### src/rtl/mux_pipe_if.sv
// rtl/mux_pipe_if.sv - channel, select and output handshake bundle for mux_pipe
interface mux_pipe_if #(
    parameter int WIDTH = 8,
    parameter int NCH   = 3,
    parameter int SELW  = 2
);
    logic [NCH*WIDTH-1:0] in_data;
    logic [NCH-1:0]       in_valid;
    logic [NCH-1:0]       in_ready;
    logic [SELW-1:0]      sel;
    logic                 sel_load;
    logic [SELW-1:0]      sel_q;
    logic [WIDTH-1:0]     out;
    logic                 out_valid;
    logic                 out_ready;
    logic                 err;

    modport master (
        output in_data, in_valid, sel, sel_load, out_ready,
        input  in_ready, sel_q, out, out_valid, err
    );

    modport slave (
        input  in_data, in_valid, sel, sel_load, out_ready,
        output in_ready, sel_q, out, out_valid, err
    );
endinterface

### src/rtl/mux_pipe.sv
// rtl/mux_pipe.sv - registered N:1 word mux with latched select and valid/ready output
module mux_pipe #(
    parameter int WIDTH = 8,
    parameter int NCH   = 3,
    parameter int SELW  = 2
) (
    input  logic        clk,
    input  logic        reset,
    mux_pipe_if.slave   bus
);
    localparam logic [SELW:0] MAX_SEL = (SELW+1)'(NCH);

    logic [SELW-1:0]  r_sel_q;
    logic [WIDTH-1:0] r_out;
    logic             r_out_valid;
    logic             r_err;

    logic             w_free;
    logic             w_sel_valid;
    logic [WIDTH-1:0] w_sel_data;
    logic [NCH-1:0]   w_in_ready;
    logic             w_sel_illegal;

    assign w_free        = ~r_out_valid | bus.out_ready;
    assign w_sel_illegal = {1'b0, bus.sel} > MAX_SEL;

    // Code 0 and codes above NCH match no channel, so the word/valid stay 0.
    always_comb begin
        w_sel_valid = 1'b0;
        w_sel_data  = '0;
        w_in_ready  = '0;
        for (int k = 0; k < NCH; k++) begin
            if (r_sel_q == SELW'(k + 1)) begin
                w_sel_valid   = bus.in_valid[k];
                w_sel_data    = bus.in_data[k*WIDTH +: WIDTH];
                w_in_ready[k] = w_free;
            end
        end
    end

    always_ff @(posedge clk) begin
        if (reset) begin
            r_sel_q     <= '0;
            r_out       <= '0;
            r_out_valid <= 1'b0;
            r_err       <= 1'b0;
        end else begin
            r_err <= 1'b0;
            if (bus.sel_load) begin
                if (w_sel_illegal) begin
                    r_sel_q <= '0;
                    r_err   <= 1'b1;
                end else begin
                    r_sel_q <= bus.sel;
                end
            end
            // A stalled word holds regardless of any select change.
            if (w_free) begin
                if (w_sel_valid) begin
                    r_out       <= w_sel_data;
                    r_out_valid <= 1'b1;
                end else begin
                    r_out       <= '0;
                    r_out_valid <= 1'b0;
                end
            end
        end
    end

    assign bus.in_ready  = w_in_ready;
    assign bus.sel_q     = r_sel_q;
    assign bus.out       = r_out;
    assign bus.out_valid = r_out_valid;
    assign bus.err       = r_err;
endmodule

### src/flat_wrapper.sv
// flat-port wrapper written by rule: the top's interface ports become plain ports
module mux_pipe_flat 
#(
    parameter int WIDTH = 8,
    parameter int NCH   = 3,
    parameter int SELW  = 2
)
  (clk, reset, bus_in_data, bus_in_valid, bus_sel, bus_sel_load, bus_out_ready, bus_in_ready, bus_sel_q, bus_out, bus_out_valid, bus_err);
  mux_pipe_if #(.WIDTH(WIDTH), .NCH(NCH), .SELW(SELW)) bus_i ();
  input  logic clk;
  input  logic reset;
  input wire logic [$bits(bus_i.in_data)-1:0] bus_in_data;
  input wire logic [$bits(bus_i.in_valid)-1:0] bus_in_valid;
  input wire logic [$bits(bus_i.sel)-1:0] bus_sel;
  input wire logic [$bits(bus_i.sel_load)-1:0] bus_sel_load;
  input wire logic [$bits(bus_i.out_ready)-1:0] bus_out_ready;
  output wire logic [$bits(bus_i.in_ready)-1:0] bus_in_ready;
  output wire logic [$bits(bus_i.sel_q)-1:0] bus_sel_q;
  output wire logic [$bits(bus_i.out)-1:0] bus_out;
  output wire logic [$bits(bus_i.out_valid)-1:0] bus_out_valid;
  output wire logic [$bits(bus_i.err)-1:0] bus_err;
  assign bus_i.in_data = bus_in_data;
  assign bus_i.in_valid = bus_in_valid;
  assign bus_i.sel = bus_sel;
  assign bus_i.sel_load = bus_sel_load;
  assign bus_i.out_ready = bus_out_ready;
  assign bus_in_ready = bus_i.in_ready;
  assign bus_sel_q = bus_i.sel_q;
  assign bus_out = bus_i.out;
  assign bus_out_valid = bus_i.out_valid;
  assign bus_err = bus_i.err;
  mux_pipe #(.WIDTH(WIDTH), .NCH(NCH), .SELW(SELW)) u_core (.clk(clk), .reset(reset), .bus(bus_i));
endmodule
### config.mk
export PLATFORM = asap7
export DESIGN_NAME = mux_pipe_flat
export DESIGN_NICKNAME = d
export VERILOG_FILES = /design/src/rtl/mux_pipe_if.sv /design/src/rtl/mux_pipe.sv /design/src/flat_wrapper.sv
export SDC_FILE = /design/constraint.sdc
export NUM_CORES = 1
export LEC_CHECK = 0
export BUFFER_PORTS_ARGS = -buffer_cell BUFx3_ASAP7_75t_R
export CELL_PAD_IN_SITES_DETAIL_PLACEMENT = 1
export CELL_PAD_IN_SITES_GLOBAL_PLACEMENT = 2
export CORE_MARGIN = 2
export CORE_UTILIZATION = 25
export CORNER = TC
export DETAILED_ROUTE_END_ITERATION = 16
export GPL_ROUTABILITY_DRIVEN = 0
export PLACE_DENSITY_LB_ADDON = 0.25
export SLEW_MARGIN = 5
export SYNTH_ARGS = -nofsm -noshare
export SYNTH_HDL_FRONTEND = slang
export SYNTH_SLANG_ARGS = --single-unit
### constraint.sdc
# times in ps, capacitances in fF
create_clock -name clk -period 470 [get_ports clk]
set_input_delay 23.5 -clock clk [delete_from_list [all_inputs] [get_ports clk]]
set_output_delay 23.5 -clock clk [all_outputs]
set_load 2 [all_outputs]
### asap7_excerpts/config.mk
# Excerpt of asap7/config.mk
# The design's config.mk overrides what is set with ?=.
export DONT_USE_CELLS          = *x1p*_ASAP7* *xp*_ASAP7*
export DONT_USE_CELLS          += SDF* ICG*
export IO_PLACER_H             ?= M4
export IO_PLACER_V             ?= M5
export PLACE_DENSITY ?= 0.60
export MIN_ROUTING_LAYER       ?= M2
export MIN_CLK_ROUTING_LAYER   ?= M4
export MAX_ROUTING_LAYER       ?= M7
### asap7_excerpts/tech.lef
# Excerpt of asap7/lef/asap7_tech_1x_201209.lef
LAYER M1
  TYPE ROUTING ;
  DIRECTION VERTICAL ;
  PITCH 0.036 ;
  WIDTH 0.018 ;
END M1
LAYER M2
  TYPE ROUTING ;
  DIRECTION HORIZONTAL ;
  WIDTH 0.018 ;
  PITCH 0.045 0.036 ;
END M2
LAYER M3
  TYPE ROUTING ;
  DIRECTION VERTICAL ;
  PITCH 0.036 ;
  WIDTH 0.018 ;
END M3
LAYER M4
  TYPE ROUTING ;
  DIRECTION HORIZONTAL ;
  PITCH 0.048 ;
  WIDTH 0.024 ;
END M4
LAYER M5
  TYPE ROUTING ;
  DIRECTION VERTICAL ;
  PITCH 0.048 ;
  WIDTH 0.024 ;
END M5
LAYER M6
  TYPE ROUTING ;
  DIRECTION HORIZONTAL ;
  PITCH 0.064 ;
  WIDTH 0.032 ;
END M6
LAYER M7
  TYPE ROUTING ;
  DIRECTION VERTICAL ;
  PITCH 0.064 ;
  WIDTH 0.032 ;
  TYPE ROUTING ;
  DIRECTION VERTICAL ;
END M7
# Excerpt of asap7/lef/asap7sc7p5t_28_R_1x_220121a.lef
SITE asap7sc7p5t
  CLASS CORE ;
  SIZE 0.054 BY 0.270 ;
END asap7sc7p5t
### asap7_excerpts/setRC.tcl
# Excerpt of asap7/setRC.tcl
# kohm/um and fF/um, for estimates until the routed wires are extracted.
set_layer_rc -layer M2 -resistance 4.62311E-02 -capacitance 1.84542E-01
set_layer_rc -layer M3 -resistance 3.63251E-02 -capacitance 1.53955E-01
set_layer_rc -layer M4 -resistance 2.03083E-02 -capacitance 1.89434E-01
set_layer_rc -layer M5 -resistance 1.93005E-02 -capacitance 1.71593E-01
set_layer_rc -layer M6 -resistance 1.18619E-02 -capacitance 1.76146E-01
set_layer_rc -layer M7 -resistance 1.25311E-02 -capacitance 1.47030E-01
set_wire_rc -signal -resistance 3.23151E-02 -capacitance 1.73323E-01
set_wire_rc -clock -resistance 5.13971E-02 -capacitance 1.44549E-01
### asap7_excerpts/cells.lib
/* An excerpt, not the whole library; the values are those that the flow read. Cells: for some kinds
   of gate, the type with the most total area after synthesis of the first run. It also covers part
   of the worst setup path after synthesis of the first run. Some of that path's arcs have their
   delay table, with only the index points near the path's slews and loads. Where several tables fit
   an arc's edges, the slowest sets its delay; tables that set no delay on this path are left out.
   Further tables are examples, with their first few index points only. Units and nominal
   conditions, the same in each file, are given once. Other cells, attributes and tables are
   omitted. */
/* asap7/lib/NLDM/asap7sc7p5t_AO_RVT_TT_nldm_211120.lib.gz */
library (asap7sc7p5t_AO_RVT_TT_nldm_211120) {
  delay_model : table_lookup;
  capacitive_load_unit (1,ff);
  leakage_power_unit : "1pW";
  time_unit : "1ps";
  voltage_unit : "1V";
  nom_temperature : 25;
  nom_voltage : 0.7;
  operating_conditions (PVT_0P7V_25C) {
    process : 1;
    temperature : 25;
    voltage : 0.7;
  }
  lu_table_template (delay_template_7x7_x1) {
    variable_1 : input_net_transition;
    variable_2 : total_output_net_capacitance;
  }
  cell (AO22x1_ASAP7_75t_R) {
    area : 0.13122;
    leakage_power () {
      value : 109.675;
    }
    pin (Y) {
      direction : output;
      function : "(A1 * A2) + (B1 * B2)";
    }
    pin (A1) {
      direction : input;
      capacitance : 0.373286;
    }
    pin (A2) {
      direction : input;
      capacitance : 0.408576;
    }
    pin (B1) {
      direction : input;
      capacitance : 0.396932;
    }
    pin (B2) {
      direction : input;
      capacitance : 0.423442;
    }
  }
  cell (AO22x2_ASAP7_75t_R) {
    area : 0.1458;
    pin (Y) {
      direction : output;
      function : "(A1 * A2) + (B1 * B2)";
      timing () {
        related_pin : "A2";
        timing_sense : positive_unate;
        timing_type : combinational;
        when : "(A1 * !B1 * B2)";
        cell_rise (delay_template_7x7_x1) {
          index_1 ("20, 40");
          index_2 ("1.44, 2.88, 5.76");
          values ( \
            "27.1508, 30.9604, 37.4819", \
            "32.9409, 36.7918, 43.3311" \
          );
        }
      }
    }
    pin (A1) {
      direction : input;
      capacitance : 0.510194;
    }
    pin (A2) {
      direction : input;
      capacitance : 0.558678;
    }
    pin (B1) {
      direction : input;
      capacitance : 0.546109;
    }
    pin (B2) {
      direction : input;
      capacitance : 0.584891;
    }
  }
  cell (AO32x1_ASAP7_75t_R) {
    area : 0.11664;
    pin (Y) {
      direction : output;
      function : "(A1 * A2 * A3) + (B1 * B2)";
      timing () {
        related_pin : "A1";
        timing_sense : positive_unate;
        timing_type : combinational;
        when : "(A2 * A3 * B1 * !B2)";
        cell_rise (delay_template_7x7_x1) {
          index_1 ("10, 20, 40");
          index_2 ("0.72, 1.44, 2.88");
          values ( \
            "23.6547, 27.4155, 33.9073", \
            "26.7533, 30.5041, 36.9955", \
            "31.8499, 35.6731, 42.2227" \
          );
        }
      }
    }
    pin (A1) {
      direction : input;
      capacitance : 0.502399;
    }
    pin (A2) {
      direction : input;
      capacitance : 0.416872;
    }
    pin (A3) {
      direction : input;
      capacitance : 0.465327;
    }
    pin (B1) {
      direction : input;
      capacitance : 0.443051;
    }
    pin (B2) {
      direction : input;
      capacitance : 0.401133;
    }
  }
}
/* asap7/lib/NLDM/asap7sc7p5t_INVBUF_RVT_TT_nldm_220122.lib.gz */
library (asap7sc7p5t_INVBUF_RVT_TT_nldm_211120) {
  lu_table_template (delay_template_7x7_x1) {
    variable_1 : input_net_transition;
    variable_2 : total_output_net_capacitance;
  }
  cell (INVx2_ASAP7_75t_R) {
    area : 0.05832;
    pin (Y) {
      direction : output;
      function : "!A";
      timing () {
        related_pin : "A";
        timing_sense : negative_unate;
        timing_type : combinational;
        cell_rise (delay_template_7x7_x1) {
          index_1 ("10, 20, 40");
          index_2 ("1.44, 2.88, 5.76");
          values ( \
            "8.27935, 11.1874, 16.9408", \
            "11.0707, 14.8192, 20.7805", \
            "14.8689, 20.0835, 27.8112" \
          );
        }
      }
    }
    pin (A) {
      direction : input;
      capacitance : 1.19281;
    }
  }
}
/* asap7/lib/NLDM/asap7sc7p5t_SEQ_RVT_TT_nldm_220123.lib */
library (asap7sc7p5t_SEQ_RVT_TT_nldm_220123) {
  lu_table_template (delay_template_7x7) {
    variable_1 : input_net_transition;
    variable_2 : total_output_net_capacitance;
  }
  power_lut_template (passive_power_template_7x1) {
    variable_1 : input_transition_time;
  }
  cell (DFFHQNx1_ASAP7_75t_R) {
    area : 0.2916;
    leakage_power () {
      value : 229.737;
    }
    pin (QN) {
      direction : output;
      function : "IQN";
      timing () {
        related_pin : "CLK";
        timing_sense : non_unate;
        timing_type : rising_edge;
        cell_fall (delay_template_7x7) {
          index_1 ("5, 10");
          index_2 ("0.72, 1.44, 2.88, 5.76");
          values ( \
            "45.3965, 50.6291, 58.9449, 71.3712", \
            "47.1353, 52.3665, 60.6831, 73.1098" \
          );
        }
      }
    }
    pin (CLK) {
      direction : input;
      capacitance : 0.474736;
      internal_power () {
        when : "(!D * !QN)";
        fall_power (passive_power_template_7x1) {
          index_1 ("5, 10, 20");
          values ( \
            "0.573837, 0.570405, 0.564506" \
          );
        }
      }
    }
    pin (D) {
      direction : input;
      capacitance : 0.558822;
    }
    ff (IQN,IQNN) {
      clocked_on : "CLK";
      next_state : "!D";
    }
  }
}
/* asap7/lib/NLDM/asap7sc7p5t_SIMPLE_RVT_TT_nldm_211120.lib.gz */
library (asap7sc7p5t_SIMPLE_RVT_TT_nldm_211120) {
  lu_table_template (delay_template_7x7_x1) {
    variable_1 : input_net_transition;
    variable_2 : total_output_net_capacitance;
  }
  cell (AND2x2_ASAP7_75t_R) {
    area : 0.08748;
    leakage_power () {
      value : 149.786;
    }
    pin (Y) {
      direction : output;
      function : "(A * B)";
      timing () {
        related_pin : "B";
        timing_sense : positive_unate;
        timing_type : combinational;
        cell_rise (delay_template_7x7_x1) {
          index_1 ("10, 20");
          index_2 ("1.44, 2.88, 5.76");
          values ( \
            "21.042, 24.6474, 30.9179", \
            "24.0901, 27.6689, 33.958" \
          );
        }
      }
    }
    pin (A) {
      direction : input;
      capacitance : 0.483326;
    }
    pin (B) {
      direction : input;
      capacitance : 0.526322;
    }
  }
}
# Cells and area after synthesis of the first run, for the excerpt's cell types
[synth_cells_by_type]
columns = ["cell", "n", "area_um2"]
rows = [
  ["DFFHQNx1", 11, 3.208],
  ["AO22x1", 8, 1.050],
  ["AO32x1", 8, 0.933],
  ["AND2x2", 10, 0.875],
  ["AO22x2", 1, 0.146],
  ["INVx2", 1, 0.058],
  ["other types (11)", 48, 3.660],
  ["all cells", 87, 9.929],
]

# Slew, load and delay along the worst setup path after synthesis of the first run
# No wires, ideal clock.
[synth_path_start]
path_kind = "reg2reg"
launch_clock_arrival_ps = 0.0
[synth_path_arcs]
columns = ["cell", "pins", "edges", "input_transition_ps", "fanout", "load_fF", "cell_delay_ps", "out_arrival_ps"]
rows = [
  ["DFFHQNx1", "CLK to QN", "rise to fall", 0.0, 3, 2.86, 57.1, 57.1],
  ["INVx2", "A to Y", "fall to rise", 34.9, 3, 1.71, 14.8, 71.9],
  ["AND2x2", "B to Y", "rise to rise", 16.5, 10, 4.36, 29.9, 101.8],
  ["AO22x2", "A2 to Y", "rise to rise", 24.4, 9, 4.57, 36.1, 137.8],
  ["AO32x1", "A1 to Y", "rise to rise", 25.9, 1, 0.56, 27.4, 165.3],
]
[synth_path_end]
arrival_ps = 165.3
required_ps = 449.5
slack_ps = 284.3

==> impl_metrics.yaml, run 1 <==
status:
  status: "finished, final reports clean"
place:
  numPortBuffers: 46
  hpwlAfterDp_um: 280.9
  dp_cells: 171
  dp_slack_ps: 212.4
  post_dp_cell_area_um2: 14.71
synthesis:
  synth_top_area_cell: "DFFHQNx1"
  async_flop_share_pct: 0
  synthAdderAreaFrac_pct: 0
  synth_common_cells: "INVx1, DFFHQNx1, AND2x2, NOR2x1, AO21x1"
  yosys-top-cells-area: "DFFHQNx1, AO22x1, AO32x1"
  ys_warn_count: 1
  syn_avg_cell_area_um2: 0.1141
  yosysMostFrequentCell: "INVx1"
  syn_inst: 87
  synthXorXnorAreaFrac_pct: 0
  synth_top_area_share_pct: 32.31
  synth_nets: 120
  synth_seq_area_share_pct: 32.31
  ys.flop_type: "DFFHQNx1"
  synth_comb_area_leader: "compound AO/OA/AOI/OAI gates"
  synth-simple-area-share_pct: 20.26
  synth.distinct_cells: 17
  syn_area_um2: 9.929
  synth_compound_area_share_pct: 34.95
  synth-seq-cells: 11
sta:
  setup-tns-final_ps: 0
  worstMarginPinSlew_ps: 80.97
  period_minus_slack_ps: 276.5
  fin_crit_sh_pct: 58.83
  slew_viol_final: 0
  setup_viol: 0
  finClkSkew_ps: 2.325
  clock.fmax_mhz: 3616
  hold_viol: 0
  rsz0062_at_grt: "false"
  worst_hold_slack_ps: 14.23
  maxSlewHeadroom_pct: 74.70
  setup_slack_ps: 193.5
pwr:
  ir_drop_v: 0.001341
  leakage_nw: 13.55
  p_per_area_nw_per_um2: 4995
grt:
  overflow: 0
  grt_pass1_vias: 962
  grt_pass1_wl_um: 486
  grt_max_degree: 13
  grt.total_usage_pct: 3.717
detailed_routing:
  drt-total-wl_um: 324
  ant_nets: 0
  wl_m2_um: 113
  wl_m4_um: 34
  viasPerCell: 5.354
  first_pass_iters: 4
  wl_per_cell_um: 1.851
  drc_errors: 0
  dr_wl_m3_um: 135
  vias: 937
  drt_iter0_markers: 17
cells_and_area:
  area_growth_pct: 52.42
  nets: 165
  design_area_um2: 15.13
  n_fill_cell: 264
  drive_gt1_share_pct: 51.15
  antennaDiodeCount: 0
  fin_cells: 175
clock_network:
  clock_path_buffers: 2
  insertion_delay_ps: 41
  cts_setup_buffers: 0
  cts_resized: 0
  cts_tree: "done"
  cts_buffers: 3
  clock_sinks: 11
  cts-root-buf: "BUFx2"
  h-tree-depth: 1
  holdBufCountCts: 0
  cts.clk_slew.worst_paths_ps: 23
setup_path:
  endpoint_kind: "output pin"
  rrSetupSlack_ps: 218
  cp.required_ps: 447
  crit_type: "register to output pin"
  critPathLaunchType: "register"
  worst-r2r-cell-count: 4
  r2r_start: "u_core.bus.sel_q[0]$_SDFFE_PP0P_"
  r2r_end: "u_core.bus.out[3]$_SDFFE_PP0P_"
  critical_path_arrival_ps: 253
  cp_max_fo: 12
job:
  drv_cap: 0
floorplan:
  dieArea_um2: 106.1
  start_util_pct: 26.92
  core_um2: 36.89
  num_rows: 22
  die_w_um: 10.30
  die-height_um: 10.30
  pin_count: 48
hold_path:
  hold_end: "u_core.bus.sel_q[0]$_SDFFE_PP0P_"
  min_path_type: "input port to register"
  holdPathStages: 2
  hp-start: "bus_sel_load"
==> cells in the final DEF, fill, tap and decap left out, types with 2 or more instances in the layout <==
master / netlist / layout
AO22x1: 8 / 8
BUFx2: 4 / 3
AND2x2: 10 / 10
AO32x1: 8 / 8
DFFHQNx1: 11 / 11
NAND2x1: 2 / 2
BUFx3: 1 / 46
OA211x2: 3 / 3
OA21x2: 2 / 2
INVx1: 14 / 14
NOR2x1: 10 / 10
AO21x1: 9 / 9
==> critical path: stages (launching register included) <==
cell and delay, ps:
DFFHQNx1 84, INVx2 41, AND2x2 41, OA21x2 26, BUFx3 18
==> registers in the layout, indices dropped and copies added, names as in the netlist <==
signal	cells
u_core.bus.out	8
u_core.bus.sel_q	2
u_core.bus.out_valid	1
==> power breakdown <==
group	internal [W]	switching [W]	leakage, nW
clock	0.0000154	0.0000103	0.512
sequential	0.0000287	0.00000112	2.43
combinational	0.0000123	0.00000779	10.6
==> per-stage QoR <==
| stage | utilization [%] | power [W] |
|---|---|---|
| finish | 41.03 | 0.00007560 |
| global route | 41.03 | 0.00007788 |
| CTS | 41.03 | 0.00007655 |
| detailed placement | 39.88 | 0.00005147 |
| global placement | 39.88 | 0.00005141 |
| floorplan | - | 0.00004285 |
==> how the worst max path moves through the flow <==
stage,start,end
final,u_core.bus.sel_q[0]$_SDFFE_PP0P_,bus_in_ready[0]
after global routing,u_core.bus.sel_q[0]$_SDFFE_PP0P_,bus_in_ready[0]
after CTS,u_core.bus.sel_q[0]$_SDFFE_PP0P_,bus_in_ready[0]
after detailed placement,u_core.bus.sel_q[0]$_SDFFE_PP0P_,u_core.bus.out[3]$_SDFFE_PP0P_
after global placement,u_core.bus.sel_q[0]$_SDFFE_PP0P_,u_core.bus.out[5]$_SDFFE_PP0P_
after floorplan,u_core.bus.sel_q[0]$_SDFFE_PP0P_,u_core.bus.out[0]$_SDFFE_PP0P_
==> layout make-up <==
class                      instances  area (um2)  area share [%]
tap                               44       1.283           8.478
tie                                1     0.04374          0.2890
timing repair buffer              46       4.024           26.59
sequential                        11       3.208           21.19
inverter                          15      0.6707           4.432
clock buffer                       4      0.4228           2.794
multi-input combinational         54       5.482           36.22
==> cell families (layout without fill, tap and decap cells) <==
family          Yosys count  count (layout)
compound gates           31              31
simple gates             23              23
buf+inv                  21              65
flops                    11              11
other cells               1               1
==> metal layers <==
layer / GRT usage [%] / part of all wire, % / up-vias
M5: 3.931 / 13 / 0
M1: - / - / 385
M6: 0 / 0 / 0
M2: 6.442 / 35 / 463
M3: 6.135 / 42 / 60
M4: 2.155 / 10 / 29
M7: 0 / 0 / -
Note: power is estimated with default switching activity, not from simulation.
==> inputs of run 2 (changes only) <==
- CORE_UTILIZATION: 25 -> 24
- clock period: 470 -> 260 ps (I/O delays scaled with it)
==> impl_metrics.yaml, run 2 (synthesized netlist as in run 1, its figures left out) <==
grt:
  overflow: 0
  grt_max_degree: 13
  grt_pass1_vias: 971
  grt.total_usage_pct: 3.567
  grt_pass1_wl_um: 479
clock_network:
  cts_resized: 0
  cts-root-buf: "BUFx2"
  insertion_delay_ps: 40
  cts_buffers: 3
  clock_path_buffers: 2
  cts_setup_buffers: 0
  clock_sinks: 11
  h-tree-depth: 1
  cts_tree: "done"
  cts.clk_slew.worst_paths_ps: 21
  holdBufCountCts: 0
pwr:
  p_seq_share_pct: 43.6
  p_sw_share_pct: 26.43
  pwr-share-comb_pct: 30.6
  ir_drop_v: 0.002021
  switchingPower_w: 0.00003242
  intPower_w: 0.00009022
  p_per_area_nw_per_um2: 8097
  leakage_nw: 13.45
  clkPwrFrac_pct: 25.9
setup_path:
  critical_path_arrival_ps: 212
  crit_type: "register to output pin"
  crit_chain: "NOR2x1 -> OR3x1 -> INVx1 -> BUFx3"
  cp_top_family: "simple AND/OR/NAND/NOR gates"
  cp.required_ps: 247
  cpPeakStageDelay_ps: 66
  cp_max_fo: 11
  crit_buf_inv: 2
  cp_slowest_cell: "DFFHQNx1"
  endpoint_kind: "output pin"
  critPathLaunchType: "register"
sta:
  setup_viol: 0
  setup_slack_ps: 34.62
  finClkSkew_ps: 2.758
  maxSlewHeadroom_pct: 77.18
  setup-tns-final_ps: 0
  slew_viol_final: 0
  hold_viol: 0
  period_minus_slack_ps: 225.4
  fin_crit_sh_pct: 86.69
  rsz0062_at_grt: "false"
  clock.fmax_mhz: 4437
  worstMarginPinSlew_ps: 73.03
place:
  numPortBuffers: 46
  dp_slack_ps: 45.88
  dp_cells: 174
  hpwlAfterDp_um: 276.4
detailed_routing:
  wl_per_cell_um: 1.787
  vias: 920
  drc_errors: 0
  wl_m2_um: 106
  viasPerCell: 5.169
  dr_wl_m3_um: 141
  first_pass_iters: 3
  drt_iter0_markers: 11
  ant_nets: 0
  drt-total-wl_um: 318
  wl_m4_um: 43
cells_and_area:
  seqCellArea_um2: 3.208
  n_fill_cell: 290
  final_common_cell: "BUFx3"
  largest_reg_flops: 8
  antennaDiodeCount: 0
  area_growth_pct: 52.57
  fin_cells: 178
  drive_gt1_share_pct: 51.52
  multi_input_area_um2: 5.482
  final_cell_mix: "BUFx3, INVx1, DFFHQNx1"
  nets: 166
hold_path:
  min_path_type: "input port to register"
floorplan:
  die_w_um: 10.43
  start_util_pct: 25.09
  dieArea_um2: 108.8
  pin_count: 48
  num_rows: 23
  core_um2: 39.57
  die-height_um: 10.43
status:
  status: "finished, final reports clean"
job:
  drv_cap: 0
run 2: layout make-up:
cell class | instances | area share [%]
Clock buffer | 4 | 1.925
Inverter | 15 | 4.427
Multi-Input combinational cell | 54 | 36.19
Sequential cell | 11 | 21.17
Tap cell | 46 | 8.855
Tie cell | 1 | 0.2887
Timing Repair Buffer | 47 | 27.14
run 2: per-stage QoR:
stage | power, W | hold WS (ps) | utilization [%] | cell area (um2)
2_1_floorplan | 0.00007746 | 32.40 | - | 9.929
3_3_place_gp | 0.00009322 | 51.09 | 37.55 | 14.86
5_1_grt | 0.0001266 | 4.335 | 38.28 | 15.15
6_report | 0.0001227 | 5.465 | 38.28 | 15.15
3_5_place_dp | 0.00009334 | 51.56 | 37.55 | 14.86
4_1_cts | 0.0001237 | 4.980 | 38.28 | 15.15
run 2: path summary, 6_finish.rpt:
path                                     startpoint                                to  cells past startpoint  slack [ps]
setup / recovery  u_core.bus.out_valid$_SDFFE_PP0P_                   bus_in_ready[2]                      4          35
hold / removal                         bus_sel_load  u_core.bus.sel_q[1]$_SDFFE_PP0P_                      2           5
setup reg to reg   u_core.bus.sel_q[0]$_SDFFE_PP0P_    u_core.bus.out[3]$_SDFFE_PP0P_                      4          48
hold reg to reg      u_core.bus.out[1]$_SDFFE_PP0P_    u_core.bus.out[1]$_SDFFE_PP0P_                      2          72
run 2: power by group through the flow:
| stage | clock [W] | sequential, W | combinational (W) |
|---|---|---|---|
| after floorplan | 0 | 0.0000554 | 0.0000221 |
| after global placement | 0 | 0.0000554 | 0.0000379 |
| after detailed placement | 0 | 0.0000554 | 0.0000380 |
| after CTS | 0.0000322 | 0.0000534 | 0.0000380 |
| after global routing | 0.0000336 | 0.0000535 | 0.0000395 |
| final | 0.0000318 | 0.0000534 | 0.0000375 |
run 2: per-layer routing:
layer / global-route usage [%] / share of wire, % / vias up
M1: - / - / 387
M2: 5.948 / 33 / 446
M3: 6.670 / 44 / 61
M4: 3.302 / 14 / 26
M5: 1.736 / 8.8 / 0
M6: 0 / 0 / 0
M7: 0 / 0 / -
==> inputs of run 3 (changes only) <==
- CELL_PAD_IN_SITES_DETAIL_PLACEMENT: 1 -> not set
- CELL_PAD_IN_SITES_GLOBAL_PLACEMENT: 2 -> not set
- CORE_UTILIZATION: 24 -> 25
==> impl_metrics.yaml, run 3 (synthesized netlist as in run 1, its figures left out) <==
clock_network:
  clock_path_buffers: 2
  insertion_delay_ps: 39
  h-tree-depth: 1
  holdBufCountCts: 0
  cts.clk_slew.worst_paths_ps: 21
  cts-root-buf: "BUFx2"
  clock_sinks: 11
  cts_resized: 0
  cts_buffers: 3
  cts_tree: "done"
  cts_setup_buffers: 0
cells_and_area:
  largest_reg_flops: 8
  nets: 166
  drive_gt1_share_pct: 51.52
  final_common_cell: "BUFx3"
  antennaDiodeCount: 0
  area_growth_pct: 51.98
  final_cell_mix: "BUFx3, INVx1, DFFHQNx1"
  final_util_pct: 40.91
setup_path:
  cp_max_fo: 11
  r2r_start: "u_core.bus.sel_q[0]$_SDFFE_PP0P_"
  cp.required_ps: 247
  crit_type: "register to output pin"
  critical_path_arrival_ps: 213
  critPathLaunchType: "register"
  startpoint: "u_core.bus.out_valid$_SDFFE_PP0P_"
  endpoint_kind: "output pin"
sta:
  setup-tns-final_ps: 0
  finClkSkew_ps: 2.642
  period_minus_slack_ps: 225.8
  maxSlewHeadroom_pct: 78.25
  worstMarginPinSlew_ps: 69.61
  clock.fmax_mhz: 4429
  rsz0062_at_grt: "false"
  fin_crit_sh_pct: 86.83
  hold_viol: 0
  slew_viol_final: 0
  setup_viol: 0
pwr:
  p_per_area_nw_per_um2: 8101
  switchingPower_w: 0.00003200
  p_seq_share_pct: 43.7
  intPower_w: 0.00009024
  ir_drop_v: 0.002196
  p_sw_share_pct: 26.17
  pwr-share-comb_pct: 30.6
  clkPwrFrac_pct: 25.7
  leakage_nw: 13.45
detailed_routing:
  drc_errors: 0
  vias: 933
  first_pass_iters: 2
  drt-total-wl_um: 306
  viasPerCell: 5.301
  ant_nets: 0
  wl_per_cell_um: 1.739
  drt_iter0_markers: 19
grt:
  grt_max_degree: 13
  grt_pass1_vias: 928
  grt_pass1_wl_um: 458
  overflow: 0
  grt.total_usage_pct: 3.460
floorplan:
  dieArea_um2: 106.1
  core_um2: 36.89
  die_w_um: 10.30
  start_util_pct: 26.92
  pin_count: 48
  die-height_um: 10.30
  num_rows: 22
place:
  hpwlAfterDp_um: 259.9
  numPortBuffers: 46
hold_path:
  hp-start: "bus_sel_load"
  min_path_type: "input port to register"
job:
  drv_cap: 0
status:
  status: "finished, final reports clean"
run 3: area by class of cell:
cell class | count | area, um2
clock buffers | 4 | 0.2916
fillers | 205 | 21.80
inverters | 15 | 0.6707
multi-input cells | 54 | 5.482
flip-flops and latches | 11 | 3.208
well taps | 44 | 1.283
tie cells | 1 | 0.04374
repair buffers | 47 | 4.112
run 3: power groups by stage:
stage | Sequential (W) | Clock, W | Combinational [W]
floorplan | 0.0000554 | 0 | 0.0000221
global placement | 0.0000553 | 0 | 0.0000376
detailed placement | 0.0000554 | 0 | 0.0000377
CTS | 0.0000534 | 0.0000321 | 0.0000378
global route | 0.0000534 | 0.0000337 | 0.0000391
finish | 0.0000534 | 0.0000314 | 0.0000374
run 3: through the flow:
stage | setup slack [ps] | std cells | total power [W] | hold slack, ps | cell area (um2)
after global routing | 24.00 | 176 | 0.0001262 | 4.288 | 15.09
after floorplan | 74.29 | 87 | 0.00007746 | 32.40 | 9.929
after global placement | 48.84 | 172 | 0.00009296 | 51.23 | 14.80
after CTS | 32.37 | 176 | 0.0001233 | 5.158 | 15.09
after detailed placement | 44.90 | 172 | 0.00009309 | 51.50 | 14.80
final | 34.23 | 176 | 0.0001222 | 5.887 | 15.09
run 3: metal layers:
layer | wire [um] | global-route usage, %
M6 | 0 | 0
M4 | 41 | 2.526
M5 | 31 | 2.557
M7 | 0 | 0
M3 | 122 | 5.794
M2 | 110 | 6.382
run 3: critical path, cell delays in order (launching register included):
cell and delay [ps]:
DFFHQNx1 65, NOR2x1 41, OR3x1 37, INVx1 10
BUFx3 19
run 3: worst paths after layout:
| path | cells past startpoint | slack [ps] | end |
|---|---|---|---|
| worst min-delay path | 2 | 6 | u_core.bus.sel_q[1]$_SDFFE_PP0P_ |
| worst max register to register | 4 | 47 | u_core.bus.out[2]$_SDFFE_PP0P_ |
| worst max-delay path | 4 | 34 | bus_in_ready[2] |
| worst min register to register | 2 | 71 | u_core.bus.out[0]$_SDFFE_PP0P_ |
